## config.mk

```make
export PLATFORM = asap7
export DESIGN_NAME = mem_access_ctrl
export DESIGN_NICKNAME = d
export VERILOG_FILES = /design/src/rtl/mem_access_ctrl.sv
export SDC_FILE = /design/constraint.sdc
export NUM_CORES = 1
export LEC_CHECK = 0
export BUFFER_PORTS_ARGS = -buffer_cell BUFx4_ASAP7_75t_R
export CAP_MARGIN = 20
export CORE_MARGIN = 1
export CORE_UTILIZATION = 42
export CORNER = BC
export CTS_CLUSTER_DIAMETER = 10
export DETAILED_ROUTE_END_ITERATION = 16
export GPL_TIMING_DRIVEN = 0
export PLACE_DENSITY = 0.82
export SYNTH_ARGS = -nofsm -noshare
export SYNTH_HDL_FRONTEND = slang
export SYNTH_SLANG_ARGS = --single-unit
```

## constraint.sdc

```tcl
# times in ps, capacitances in fF
create_clock -name clk -period 214 [get_ports clk]
set_input_delay 32.1 -clock clk [delete_from_list [all_inputs] [get_ports clk]]
set_output_delay 32.1 -clock clk [all_outputs]
set_load 1 [all_outputs]
```

## src/rtl/mem_access_ctrl.sv

```systemverilog
// Memory-stage access controller: issues one request per load/store, stalls the
// pipeline while the access is outstanding, and latches sticky alignment/timeout errors.
module mem_access_ctrl (
   input  logic        clk,
   input  logic        rst,
   input  logic        readEnM,
   input  logic        memWrtM,
   input  logic [15:0] aluFinalM,
   input  logic [15:0] wrtDataM,
   input  logic        mem_done,
   input  logic        mem_busy,
   input  logic [15:0] mem_rdata,
   output logic        mem_en,
   output logic        mem_wr,
   output logic [15:0] mem_addr,
   output logic [15:0] mem_wdata,
   output logic        stallM,
   output logic [15:0] rdDataM,
   output logic        accDoneM,
   output logic        errAlign,
   output logic        errTimeout,
   output logic [1:0]  dbg_state
);

   typedef enum logic [1:0] {
      IDLE = 2'd0,
      WAIT = 2'd1,
      DONE = 2'd2,
      ERR  = 2'd3
   } state_t;

   state_t     state;
   logic [3:0] wait_cnt;
   logic       is_load;
   logic       acc;
   logic       issue;

   // Request handshake: the memory accepts a request in any cycle where mem_en=1
   // and mem_busy=0; completion is the single-cycle mem_done strobe, honoured only in WAIT.
   assign acc       = readEnM | memWrtM;
   assign issue     = !rst && (state == IDLE) && acc && !aluFinalM[0] && !mem_busy;
   assign mem_en    = issue;
   assign mem_wr    = memWrtM;
   assign mem_addr  = aluFinalM;
   assign mem_wdata = wrtDataM;
   assign stallM    = !rst && (((state == IDLE) && acc) || (state == WAIT));
   assign dbg_state = state;

   always_ff @(posedge clk) begin
      if (rst) begin
         state      <= IDLE;
         wait_cnt   <= 4'd0;
         is_load    <= 1'b0;
         rdDataM    <= 16'h0000;
         accDoneM   <= 1'b0;
         errAlign   <= 1'b0;
         errTimeout <= 1'b0;
      end else begin
         accDoneM <= 1'b0;
         case (state)
            IDLE: begin
               if (acc) begin
                  if (aluFinalM[0]) begin
                     errAlign <= 1'b1;
                     state    <= ERR;
                  end else if (!mem_busy) begin
                     // A simultaneous read+write request is a store.
                     is_load  <= ~memWrtM;
                     wait_cnt <= 4'd0;
                     state    <= WAIT;
                  end
               end
            end
            WAIT: begin
               if (mem_done) begin
                  if (is_load) rdDataM <= mem_rdata;
                  accDoneM <= 1'b1;
                  wait_cnt <= 4'd0;
                  state    <= DONE;
               end else if (wait_cnt == 4'hF) begin
                  errTimeout <= 1'b1;
                  wait_cnt   <= 4'd0;
                  state      <= ERR;
               end else begin
                  wait_cnt <= wait_cnt + 4'd1;
               end
            end
            DONE: state <= IDLE;
            ERR:  state <= ERR;
            default: state <= IDLE;
         endcase
      end
   end

endmodule

```

==> results.ini, run 1 <==
[logic_synthesis]
synth-xor-area-share_pct=0
synth.most_common_cell=BUFx2
synth_simple_gate_area_share_pct=18.62
synthCells=162
synth_top_area_share_pct=39.36
syn_nets=216
ys_types=23
ys.flop_type=DFFHQNx1
synth.largest_area_cell=DFFHQNx1
synth-compound-area-share_pct=19.15
synthAdderAreaFrac_pct=0
yosys-top-cells-count=BUFx2 (36), DFFHQNx1 (26), INVx1 (26)
synth_seq_area_share_pct=39.36
synth_area_per_cell_sq_um=0.1189
yosysWarnings=1
syn-cell-area_sq_um=19.26
synth-async-reset-ratio_pct=0
synth.area.top_cells=DFFHQNx1 (39%), BUFx2 (14%), OA211x2 (12%), NAND2x1 (7.7%), INVx1 (5.9%)
synth_comb_area_leader=buffers and inverters
synth_seq_cells=26

[sta]
setup_violations=0
fin_crit_ps=197.8
tns_ps=0
rsz0062_at_grt=no
post-route-period-util_pct=92.45
relSlewSlack_pct=87.26
worst_clock_skew_ps=3.194
hold_ws_ps=7.375
hold_viol=0
maxSlewViolCount=0
max_freq_mhz=5055
worstMarginPinSlew_ps=40.76

[global_route]
globalRouteOverflowTotal=0
grt_first_pass_wirelength_um=693
first_global_vias=1600
grt_max_degree=15
track_usage_pct=7.121

[clock_tree]
cts_resized=0
cts_root_buf=BUFx2
tritoncts=done
path_clk_slew_ps=32
clock_path_buffers=2
htree_levels=1
hold_buffers=0
cts_setup_buffers=0
clock_latency_ps=37
numCtsBuffers=3
cts.sink_count=26

[worst_setup_path]
cp_slowest_stage_delay_ps=43
crit_top_cell=AND3x1
r2r_end=rdDataM[0]$_SDFFE_PP0P_
startpoint_type=register
crit_chain=BUFx6f, AND3x1, AND3x1, BUFx4
crit_path_max_fanout=9
crit_family=simple AND/OR/NAND/NOR gates
rr_startpoint=dbg_state[1]$_SDFFE_PP0P_
path_class=register to output port
rrSetupSlack_ps=51
arrival_ps=166
critical_path_required_ps=182
crit_buf_inv=2
cp_slowest_cell=DFFHQNx1
end_kind=output port
r2r.worst_path.cells=6

[min_path]
worstHoldPathCells=2
hold-path-endpoint=errTimeout$_SDFFE_PP0P_
min_from=rst
hold_class=primary input to register

[pwr]
power_leakage_nw=18.68
ir_drop_mv=3.174
power.density_nw_per_um2=13280

[floorplanning]
start_util_pct=44.39
pin_count=110
dieArea_sq_um=76.93
die_y_um=8.771
coreArea_sq_um=43.39
die_w_um=8.771
rows=24

[drt]
remaining_drc_errors=0
first_pass_iters=4
drt-wirelength-per-cell_um=1.471
first_iter_violations=44
final_antenna_net_count=0
num_vias=1560
vias_per_cell=5.361
totalWireLength_um=428

[finish]
drive_gt1_share_pct=61.73
final-seq-area_sq_um=7.582
multi_input_area_sq_um=7.275
area_growth_pct=49.81
antenna-diode-count=0
final_nets=298
fillers=230

[place]
port_buffers=77
dpl.hpwl_um=368.3
gp_congestion=0.5352

[job]
max-cap-violations=0

[run_status]
status=completed

-- kinds of logic after synthesis --
kind of cell | Yosys count
compound gates | 31
buf+inv | 67
flops | 26
simple gates | 38
-- metrics by stage --
stage	total power [mW]	setup WS, ps	std cells	area, sq um	util (%)
final	0.3832	16.16	291	28.85	66.50
after global routing	0.3942	11.31	291	28.85	66.50
after global placement	0.3040	40.68	287	28.52	65.73
after CTS	0.3852	16.40	291	28.85	66.50
after detailed placement	0.3045	40.48	287	28.52	65.73
after floorplan	0.2544	59.18	162	19.26	-
-- layout by cell type (no fill, tap or decap) --
master | netlist | routed
BUFx4f | 0 | 1
AOI21x1 | 2 | 2
OR4x1 | 2 | 2
BUFx3 | 1 | 1
INVx1 | 26 | 26
AND3x1 | 4 | 4
INVx6 | 1 | 1
OR5x1 | 2 | 2
BUFx4 | 0 | 77
OR2x2 | 2 | 2
AND4x1 | 1 | 1
OR3x2 | 2 | 2
NAND2x1 | 17 | 17
BUFx6f | 3 | 3
BUFx2 | 36 | 39
DFFHQNx1 | 26 | 26
AND2x2 | 2 | 2
NOR3x1 | 1 | 1
AOI221x1 | 2 | 2
NAND2x2 | 1 | 1
OA211x2 | 20 | 20
NOR2x1 | 4 | 4
OA21x2 | 1 | 1
AO21x1 | 5 | 5
AOI211x1 | 1 | 1
-- cell type report --
type | instances | share of cell area (%)
sequential | 26 | 26.28
buffer | 40 | 10.91
tap | 48 | 4.851
clock buffer | 4 | 1.162
inverter | 27 | 4.346
timing repair buffer | 77 | 27.24
multi-input combinational | 69 | 25.21
-- registers in the layout, indices dropped and copies added, names as in the netlist --
| signal | flops |
|---|---|
| rdDataM | 16 |
| accDoneM | 1 |
| wait_cnt | 4 |
| is_load | 1 |
| errTimeout | 1 |
| errAlign | 1 |
| dbg_state | 2 |
-- worst max-delay path by stage --
stage          slack (ps)  depth (start not counted)                      end                      start
2_1_floorplan          59                          6  rdDataM[2]$_SDFFE_PP0P_  dbg_state[1]$_SDFFE_PP0P_
3_3_place_gp           41                          5                   stallM                        rst
3_5_place_dp           40                          5                   stallM                        rst
4_1_cts                16                          4                   mem_en  dbg_state[1]$_SDFFE_PP0P_
5_1_grt                11                          4                   mem_en  dbg_state[1]$_SDFFE_PP0P_
6_report               16                          4                   mem_en  dbg_state[1]$_SDFFE_PP0P_
-- layer usage --
| metal | up-vias | GRT usage, % | routed length, um |
|---|---|---|---|
| M1 | 655 | - | - |
| M2 | 721 | 13.58 | 145 |
| M3 | 134 | 11.62 | 168 |
| M4 | 50 | 5.416 | 74 |
| M5 | 0 | 5.051 | 39 |
| M6 | 0 | 0 | 0 |
| M7 | - | 0 | 0 |
-- power by group --
part / switching, mW / internal [mW]
clock network: 0.0561 / 0.0305
registers: 0.00478 / 0.191
logic: 0.0342 / 0.0669
Power figures use the tool's default switching activity.
==> inputs of run 2 (changes only) <==
Settings changed: CTS_CLUSTER_DIAMETER 10 to unset, HOLD_SLACK_MARGIN set to 8.0, REMOVE_ABC_BUFFERS set to 1.
==> results.ini, run 2 (synthesis gave the netlist of run 1 again) <==
[run_status]
status=completed

[global_route]
globalRouteOverflowTotal=0  ; unchanged
grt_first_pass_wirelength_um=580  ; -16%
track_usage_pct=5.879  ; -1.2 points
grt_max_degree=33  ; +18
first_global_vias=1259  ; -21%

[sta]
worst_slack_ps=10.32  ; -5.843 ps
worst_clock_skew_ps=4.567  ; +1.373 ps
setup_violations=0  ; unchanged
maxSlewViolCount=0  ; unchanged
hold_viol=0  ; unchanged
relSlewSlack_pct=66.69  ; -21 points
fin_crit_ps=203.7  ; +5.843 ps
worstMarginPinSlew_ps=106.6  ; +65.82 ps
post-route-period-util_pct=95.18  ; +2.7 points
hold_ws_ps=16.35  ; +8.978 ps
max_freq_mhz=4910  ; -2.9%
rsz0062_at_grt=no
tns_ps=0  ; unchanged

[drt]
vias_per_cell=5.887  ; +9.8%
m3WireLength_um=126  ; -25%
num_vias=1307  ; -16%
drt-wirelength-per-cell_um=1.712  ; +16%
totalWireLength_um=380  ; -11%
route.top_layer_used=M6
wl_m2_um=134  ; -7.6%
first_pass_iters=4  ; unchanged
final_antenna_net_count=0  ; unchanged
wl_m4_um=72  ; -2.7%
remaining_drc_errors=0  ; unchanged
first_iter_violations=38  ; -14%

[finish]
postLayoutCoreUtil_pct=52.28  ; -14 points
largest_reg_flops=16  ; unchanged
antenna-diode-count=0  ; unchanged
final_common_cell=BUFx4
layout_common_cells=BUFx4 (47), INVx1 (26), DFFHQNx1 (25), OA211x2 (20), NAND2x1 (17)
fin_cells=222  ; -24%
area_growth_pct=17.79
drive_gt1_share_pct=47.13  ; -15 points
top_register=rdDataM
final_nets=229  ; -23%

[floorplanning]
start_util_pct=44.39  ; unchanged
die_w_um=8.771  ; unchanged
die_y_um=8.771  ; unchanged
dieArea_sq_um=76.93  ; unchanged
rows=24  ; unchanged
pin_count=110  ; unchanged
coreArea_sq_um=43.39  ; unchanged

[place]
dpl.hpwl_um=289.9  ; -21%
dpl.cell_count=217  ; -24%
port_buffers=47  ; -39%
pre_cts_ws_ps=20.00  ; -20.48 ps
gp_congestion=0.5000  ; -6.6%

[clock_tree]
htree_levels=1  ; unchanged
clock_path_buffers=2  ; unchanged
numCtsBuffers=3  ; unchanged
cts.sink_count=26  ; unchanged
cts_root_buf=BUFx2
cts_setup_buffers=0  ; unchanged
tritoncts=done
path_clk_slew_ps=35  ; +3 ps
clock_latency_ps=38  ; about the same

[worst_setup_path]
path_class=register to output port
cp_slowest_stage_delay_ps=64  ; +21 ps
crit_top_cell=AND3x1
crit_path_max_fanout=9  ; unchanged
cp_slowest_cell=DFFHQNx2
crit_chain=AND3x1, AND3x1, BUFx4
end_kind=output port
crit_buf_inv=1  ; -1
startpoint_type=register
critical_path_required_ps=182  ; about the same
arrival_ps=172  ; +6 ps
crit_family=flip-flops
rrSetupSlack_ps=24  ; -27 ps

[pwr]
ir_drop_mv=3.056  ; -3.7%
power.density_nw_per_um2=14900  ; +12%
power_leakage_nw=13.91  ; -26%

[min_path]
hold_class=primary input to register

[job]
max-cap-violations=0  ; unchanged

## run 2: cell count changes in the layout (fill, tap and decap cells not counted)
| cell | before | now |
|---|---|---|
| BUFx4 | 77 | 47 |
| BUFx6f | 3 | 0 |
| BUFx4f | 1 | 0 |
| INVx3 | 0 | 1 |
| BUFx2 | 39 | 4 |
| DFFHQNx2 | 0 | 1 |
| BUFx3 | 1 | 0 |
| DFFHQNx1 | 26 | 25 |
## run 2: report_power, final
| part | total (mW) | leakage [nW] | internal [mW] | switching [mW] |
|---|---|---|---|---|
| clock network | 0.0789 | 0.179 | 0.0221 | 0.0569 |
| registers | 0.199 | 4.31 | 0.191 | 0.00757 |
| logic | 0.0606 | 9.42 | 0.0377 | 0.0229 |
| total | 0.338 | 13.9 | 0.251 | 0.0874 |
## run 2: stage by stage
| stage | cell area, sq um | total power [mW] |
|---|---|---|
| 5_1_grt | 22.69 | 0.3469 |
| 2_1_floorplan | 16.11 | 0.2350 |
| 3_3_place_gp | 22.31 | 0.2656 |
| 3_5_place_dp | 22.31 | 0.2660 |
| 6_report | 22.69 | 0.3381 |
| 4_1_cts | 22.69 | 0.3404 |
## run 2: repair_timing
action,in CTS,in global routing
setup endpoints to repair,1,0
hold buffers,1,0
resized for setup,1,0
hold endpoints to repair,2,0
## run 2: final cells by class
class	count	area (sq um)
sequential	26	7.596
tap	48	1.400
clock inverter	1	0.07290
timing repair buffer	48	4.870
fill	219	20.70
inverter	27	1.254
multi-input combinational	69	7.275
clock buffer	3	0.2187
## run 2: final timing paths
path	start	endpoint	cells past startpoint
max	dbg_state[1]$_SDFFE_PP0P_	mem_en	3
min	mem_rdata[15]	rdDataM[15]$_SDFFE_PP0P_	2
min reg2reg	errTimeout$_SDFFE_PP0P_	errTimeout$_SDFFE_PP0P_	1
max reg2reg	dbg_state[1]$_SDFFE_PP0P_	rdDataM[1]$_SDFFE_PP0P_	4
## run 2: routing by layer
metal  GRT usage (%)  up-vias
M7                 0        -
M6             3.282        0
M5             1.122       30
M4             5.952       55
M3             8.450       87
M2             12.01      618
M1                 -      517
==> inputs of run 3 (changes only) <==
Settings changed: ABC_AREA set to 1, CORE_UTILIZATION 42 to 44, PLACE_DENSITY 0.82 to 0.83.
==> results.ini, run 3 <==
[floorplanning]
dieArea_sq_um=79.21  ; +3.0%
die_w_um=8.900  ; +1.5%
rows=25  ; +4.2%
pin_count=110  ; unchanged
coreArea_sq_um=46.29  ; +6.7%
start_util_pct=45.26  ; +0.87 points
die_y_um=8.900  ; +1.5%

[sta]
worst_clock_skew_ps=3.372  ; -1.195 ps
setup_violations=0  ; unchanged
tns_ps=0  ; unchanged
hold_ws_ps=10.71  ; -5.644 ps
fin_crit_ps=198.5  ; -5.162 ps
maxSlewViolCount=0  ; unchanged
rsz0062_at_grt=no
post-route-period-util_pct=92.76  ; -2.4 points
max_freq_mhz=5037  ; +2.6%
worstMarginPinSlew_ps=108.6  ; +2.037 ps
hold_viol=0  ; unchanged
worst_slack_ps=15.48  ; +5.162 ps
relSlewSlack_pct=66.05  ; -0.64 points

[drt]
wl_m4_um=75  ; +4.2%
m3WireLength_um=131  ; +4.0%
totalWireLength_um=374  ; -1.6%
first_pass_iters=2  ; -2
vias_per_cell=5.447  ; -7.5%
remaining_drc_errors=0  ; unchanged
wl_m2_um=121  ; -9.7%
drt-wirelength-per-cell_um=1.533  ; -10%
first_iter_violations=11  ; -71%
final_antenna_net_count=0  ; unchanged
num_vias=1329  ; +1.7%

[global_route]
first_global_vias=1378  ; +9.5%
grt_first_pass_wirelength_um=586  ; +1.0%
globalRouteOverflowTotal=0  ; unchanged
grt_max_degree=33  ; unchanged
track_usage_pct=5.917  ; +0.038 points

[worst_setup_path]
critical_path_required_ps=182  ; about the same
r2r.worst_path.cells=5  ; +1
crit_chain=NAND2x1, NOR2x1, OA21x2, BUFx4
cp_slowest_stage_delay_ps=48  ; -15 ps
startpoint_type=register
r2r_end=rdDataM[11]$_SDFFE_PP0P_
arrival_ps=166  ; -5 ps
rrSetupSlack_ps=30  ; +5 ps
crit_buf_inv=1  ; unchanged
path_class=register to output port
rr_startpoint=dbg_state[1]$_SDFFE_PP0P_
end_kind=output port
crit_family=flip-flops
crit_path_max_fanout=5  ; -4
cp_slowest_cell=DFFHQNx2

[finish]
final_common_cell=BUFx4
layout_common_cells=BUFx4 (47), INVx1 (31), DFFHQNx1 (24), AOI21x1 (23), OA21x2 (17)
top_register=rdDataM
final_area_sq_um=24.54  ; +8.2%
fillers=235  ; +7.3%
area_growth_pct=17.12
final_nets=249  ; +8.7%
largest_reg_flops=16  ; unchanged
antenna-diode-count=0  ; unchanged
drive_gt1_share_pct=40.72  ; -6.4 points

[run_status]
status=completed

[place]
gp_congestion=0.5064  ; +1.3%
pre_cts_ws_ps=33.45  ; +13.45 ps
port_buffers=47  ; unchanged
placed_area_sq_um=24.04  ; +7.8%
dpl.hpwl_um=296.2  ; +2.2%

[logic_synthesis]
synth.most_common_cell=BUFx2
synth_seq_cells=26  ; unchanged
synth.largest_area_cell=DFFHQNx1
yosys-top-cells-count=BUFx2 (35), INVx1 (31), DFFHQNx1 (26)
ys.flop_type=DFFHQNx1
yosysWarnings=1  ; unchanged
ys_types=20  ; -13%
syn-cell-area_sq_um=20.95  ; +8.8%
synth_seq_area_share_pct=36.19  ; -3.2 points
synth-async-reset-ratio_pct=0  ; unchanged
synth_top_area_share_pct=36.19  ; -3.2 points
synthCells=181  ; +12%
synth_area_per_cell_sq_um=0.1158  ; -2.6%
synth.area.top_cells=DFFHQNx1 (36%), AOI21x1 (13%), BUFx2 (12%), OA21x2 (8.3%), INVx1 (6.5%)

[clock_tree]
hold_buffers=0  ; -1
tritoncts=done
numCtsBuffers=3  ; unchanged
cts.sink_count=26  ; unchanged
clock_latency_ps=37  ; about the same
cts_root_buf=BUFx2
htree_levels=1  ; unchanged
clock_path_buffers=2  ; unchanged
path_clk_slew_ps=33  ; -2 ps

[min_path]
hold_class=primary input to register
min_from=mem_rdata[10]
hold-path-endpoint=rdDataM[10]$_SDFFE_PP0P_
worstHoldPathCells=2  ; unchanged

[pwr]
power.density_nw_per_um2=14730  ; -1.1%
ir_drop_mv=3.702  ; +21%
power_leakage_nw=15.24  ; +9.6%
p_total_uw=361.5  ; +6.9%

[job]
max-cap-violations=0  ; unchanged

## run 3: cell count changes after synthesis, moves of 7 or more
| cell | previous run | this run |
|---|---|---|
| AOI21x1 | 2 | 23 |
| NAND2x1 | 17 | 10 |
| NOR2x1 | 4 | 11 |
| OA211x2 | 20 | 0 |
| OA21x2 | 1 | 17 |
## run 3: worst reg2reg max path, stage delays in order (launching register included)
cell	delay (ps)
DFFHQNx2	49
BUFx3	20
INVx5	9
NOR2x2	13
NAND2x2	49
OA21x2	37
## run 3: cell families after synthesis
group	Yosys count	synth area share, %
XOR/XNOR	1	0.7655
buffers and inverters	72	22.06
flip-flops	26	36.19
AND/OR/NAND/NOR	31	14.61
AO/OA/AOI/OAI	51	26.37
## run 3: metal layers
layer	up-vias	GRT usage (%)
M4	60	6.712
M2	621	10.75
M1	553	-
M6	2	2.730
M3	69	8.898
M7	-	0
M5	24	1.717
## run 3: how the worst max path moves through the flow
stage	cells after the start	to	startpoint
floorplan	4	rdDataM[0]$_SDFFE_PP0P_	dbg_state[1]$_SDFFE_PP0P_
CTS	4	stallM	dbg_state[1]$_SDFFE_PP0P_
detailed placement	3	rdDataM[12]$_SDFFE_PP0P_	dbg_state[0]$_SDFFE_PP0P_
global placement	3	rdDataM[14]$_SDFFE_PP0P_	dbg_state[0]$_SDFFE_PP0P_
finish	4	stallM	dbg_state[0]$_SDFFE_PP0P_
global route	4	stallM	dbg_state[0]$_SDFFE_PP0P_
## run 3: per-stage QoR
stage / utilization, % / std cells
3_3_place_gp: 51.94 / 238
6_report: 53.01 / 244
3_5_place_dp: 51.94 / 238
2_1_floorplan: - / 141
5_1_grt: 53.01 / 244
4_1_cts: 52.82 / 243
## run 3: power by group
part	switching [mW]	leakage (nW)	internal (mW)	total [mW]
Combinational	0.0444	10.7	0.0416	0.0860
Sequential	0.00416	4.35	0.192	0.196
Clock	0.0575	0.179	0.0221	0.0796
Total	0.106	15.2	0.255	0.362
## run 3: timing repair
item                       CTS  global route
setup buffers                1             1
setup endpoints to repair    2             1
gates resized for setup      2             0
## run 3: layout make-up
class                           count  area (sq um)  share of cell area (%)
Clock inverter                      1       0.07290                  0.2971
Timing Repair Buffer               49         4.972                   20.26
Clock buffer                        3        0.2187                  0.8913
Inverter                           32         1.458                   5.942
Multi-Input combinational cell     83         8.748                   35.65
Sequential cell                    26         7.611                   31.02
Tap cell                           50         1.458                   5.942
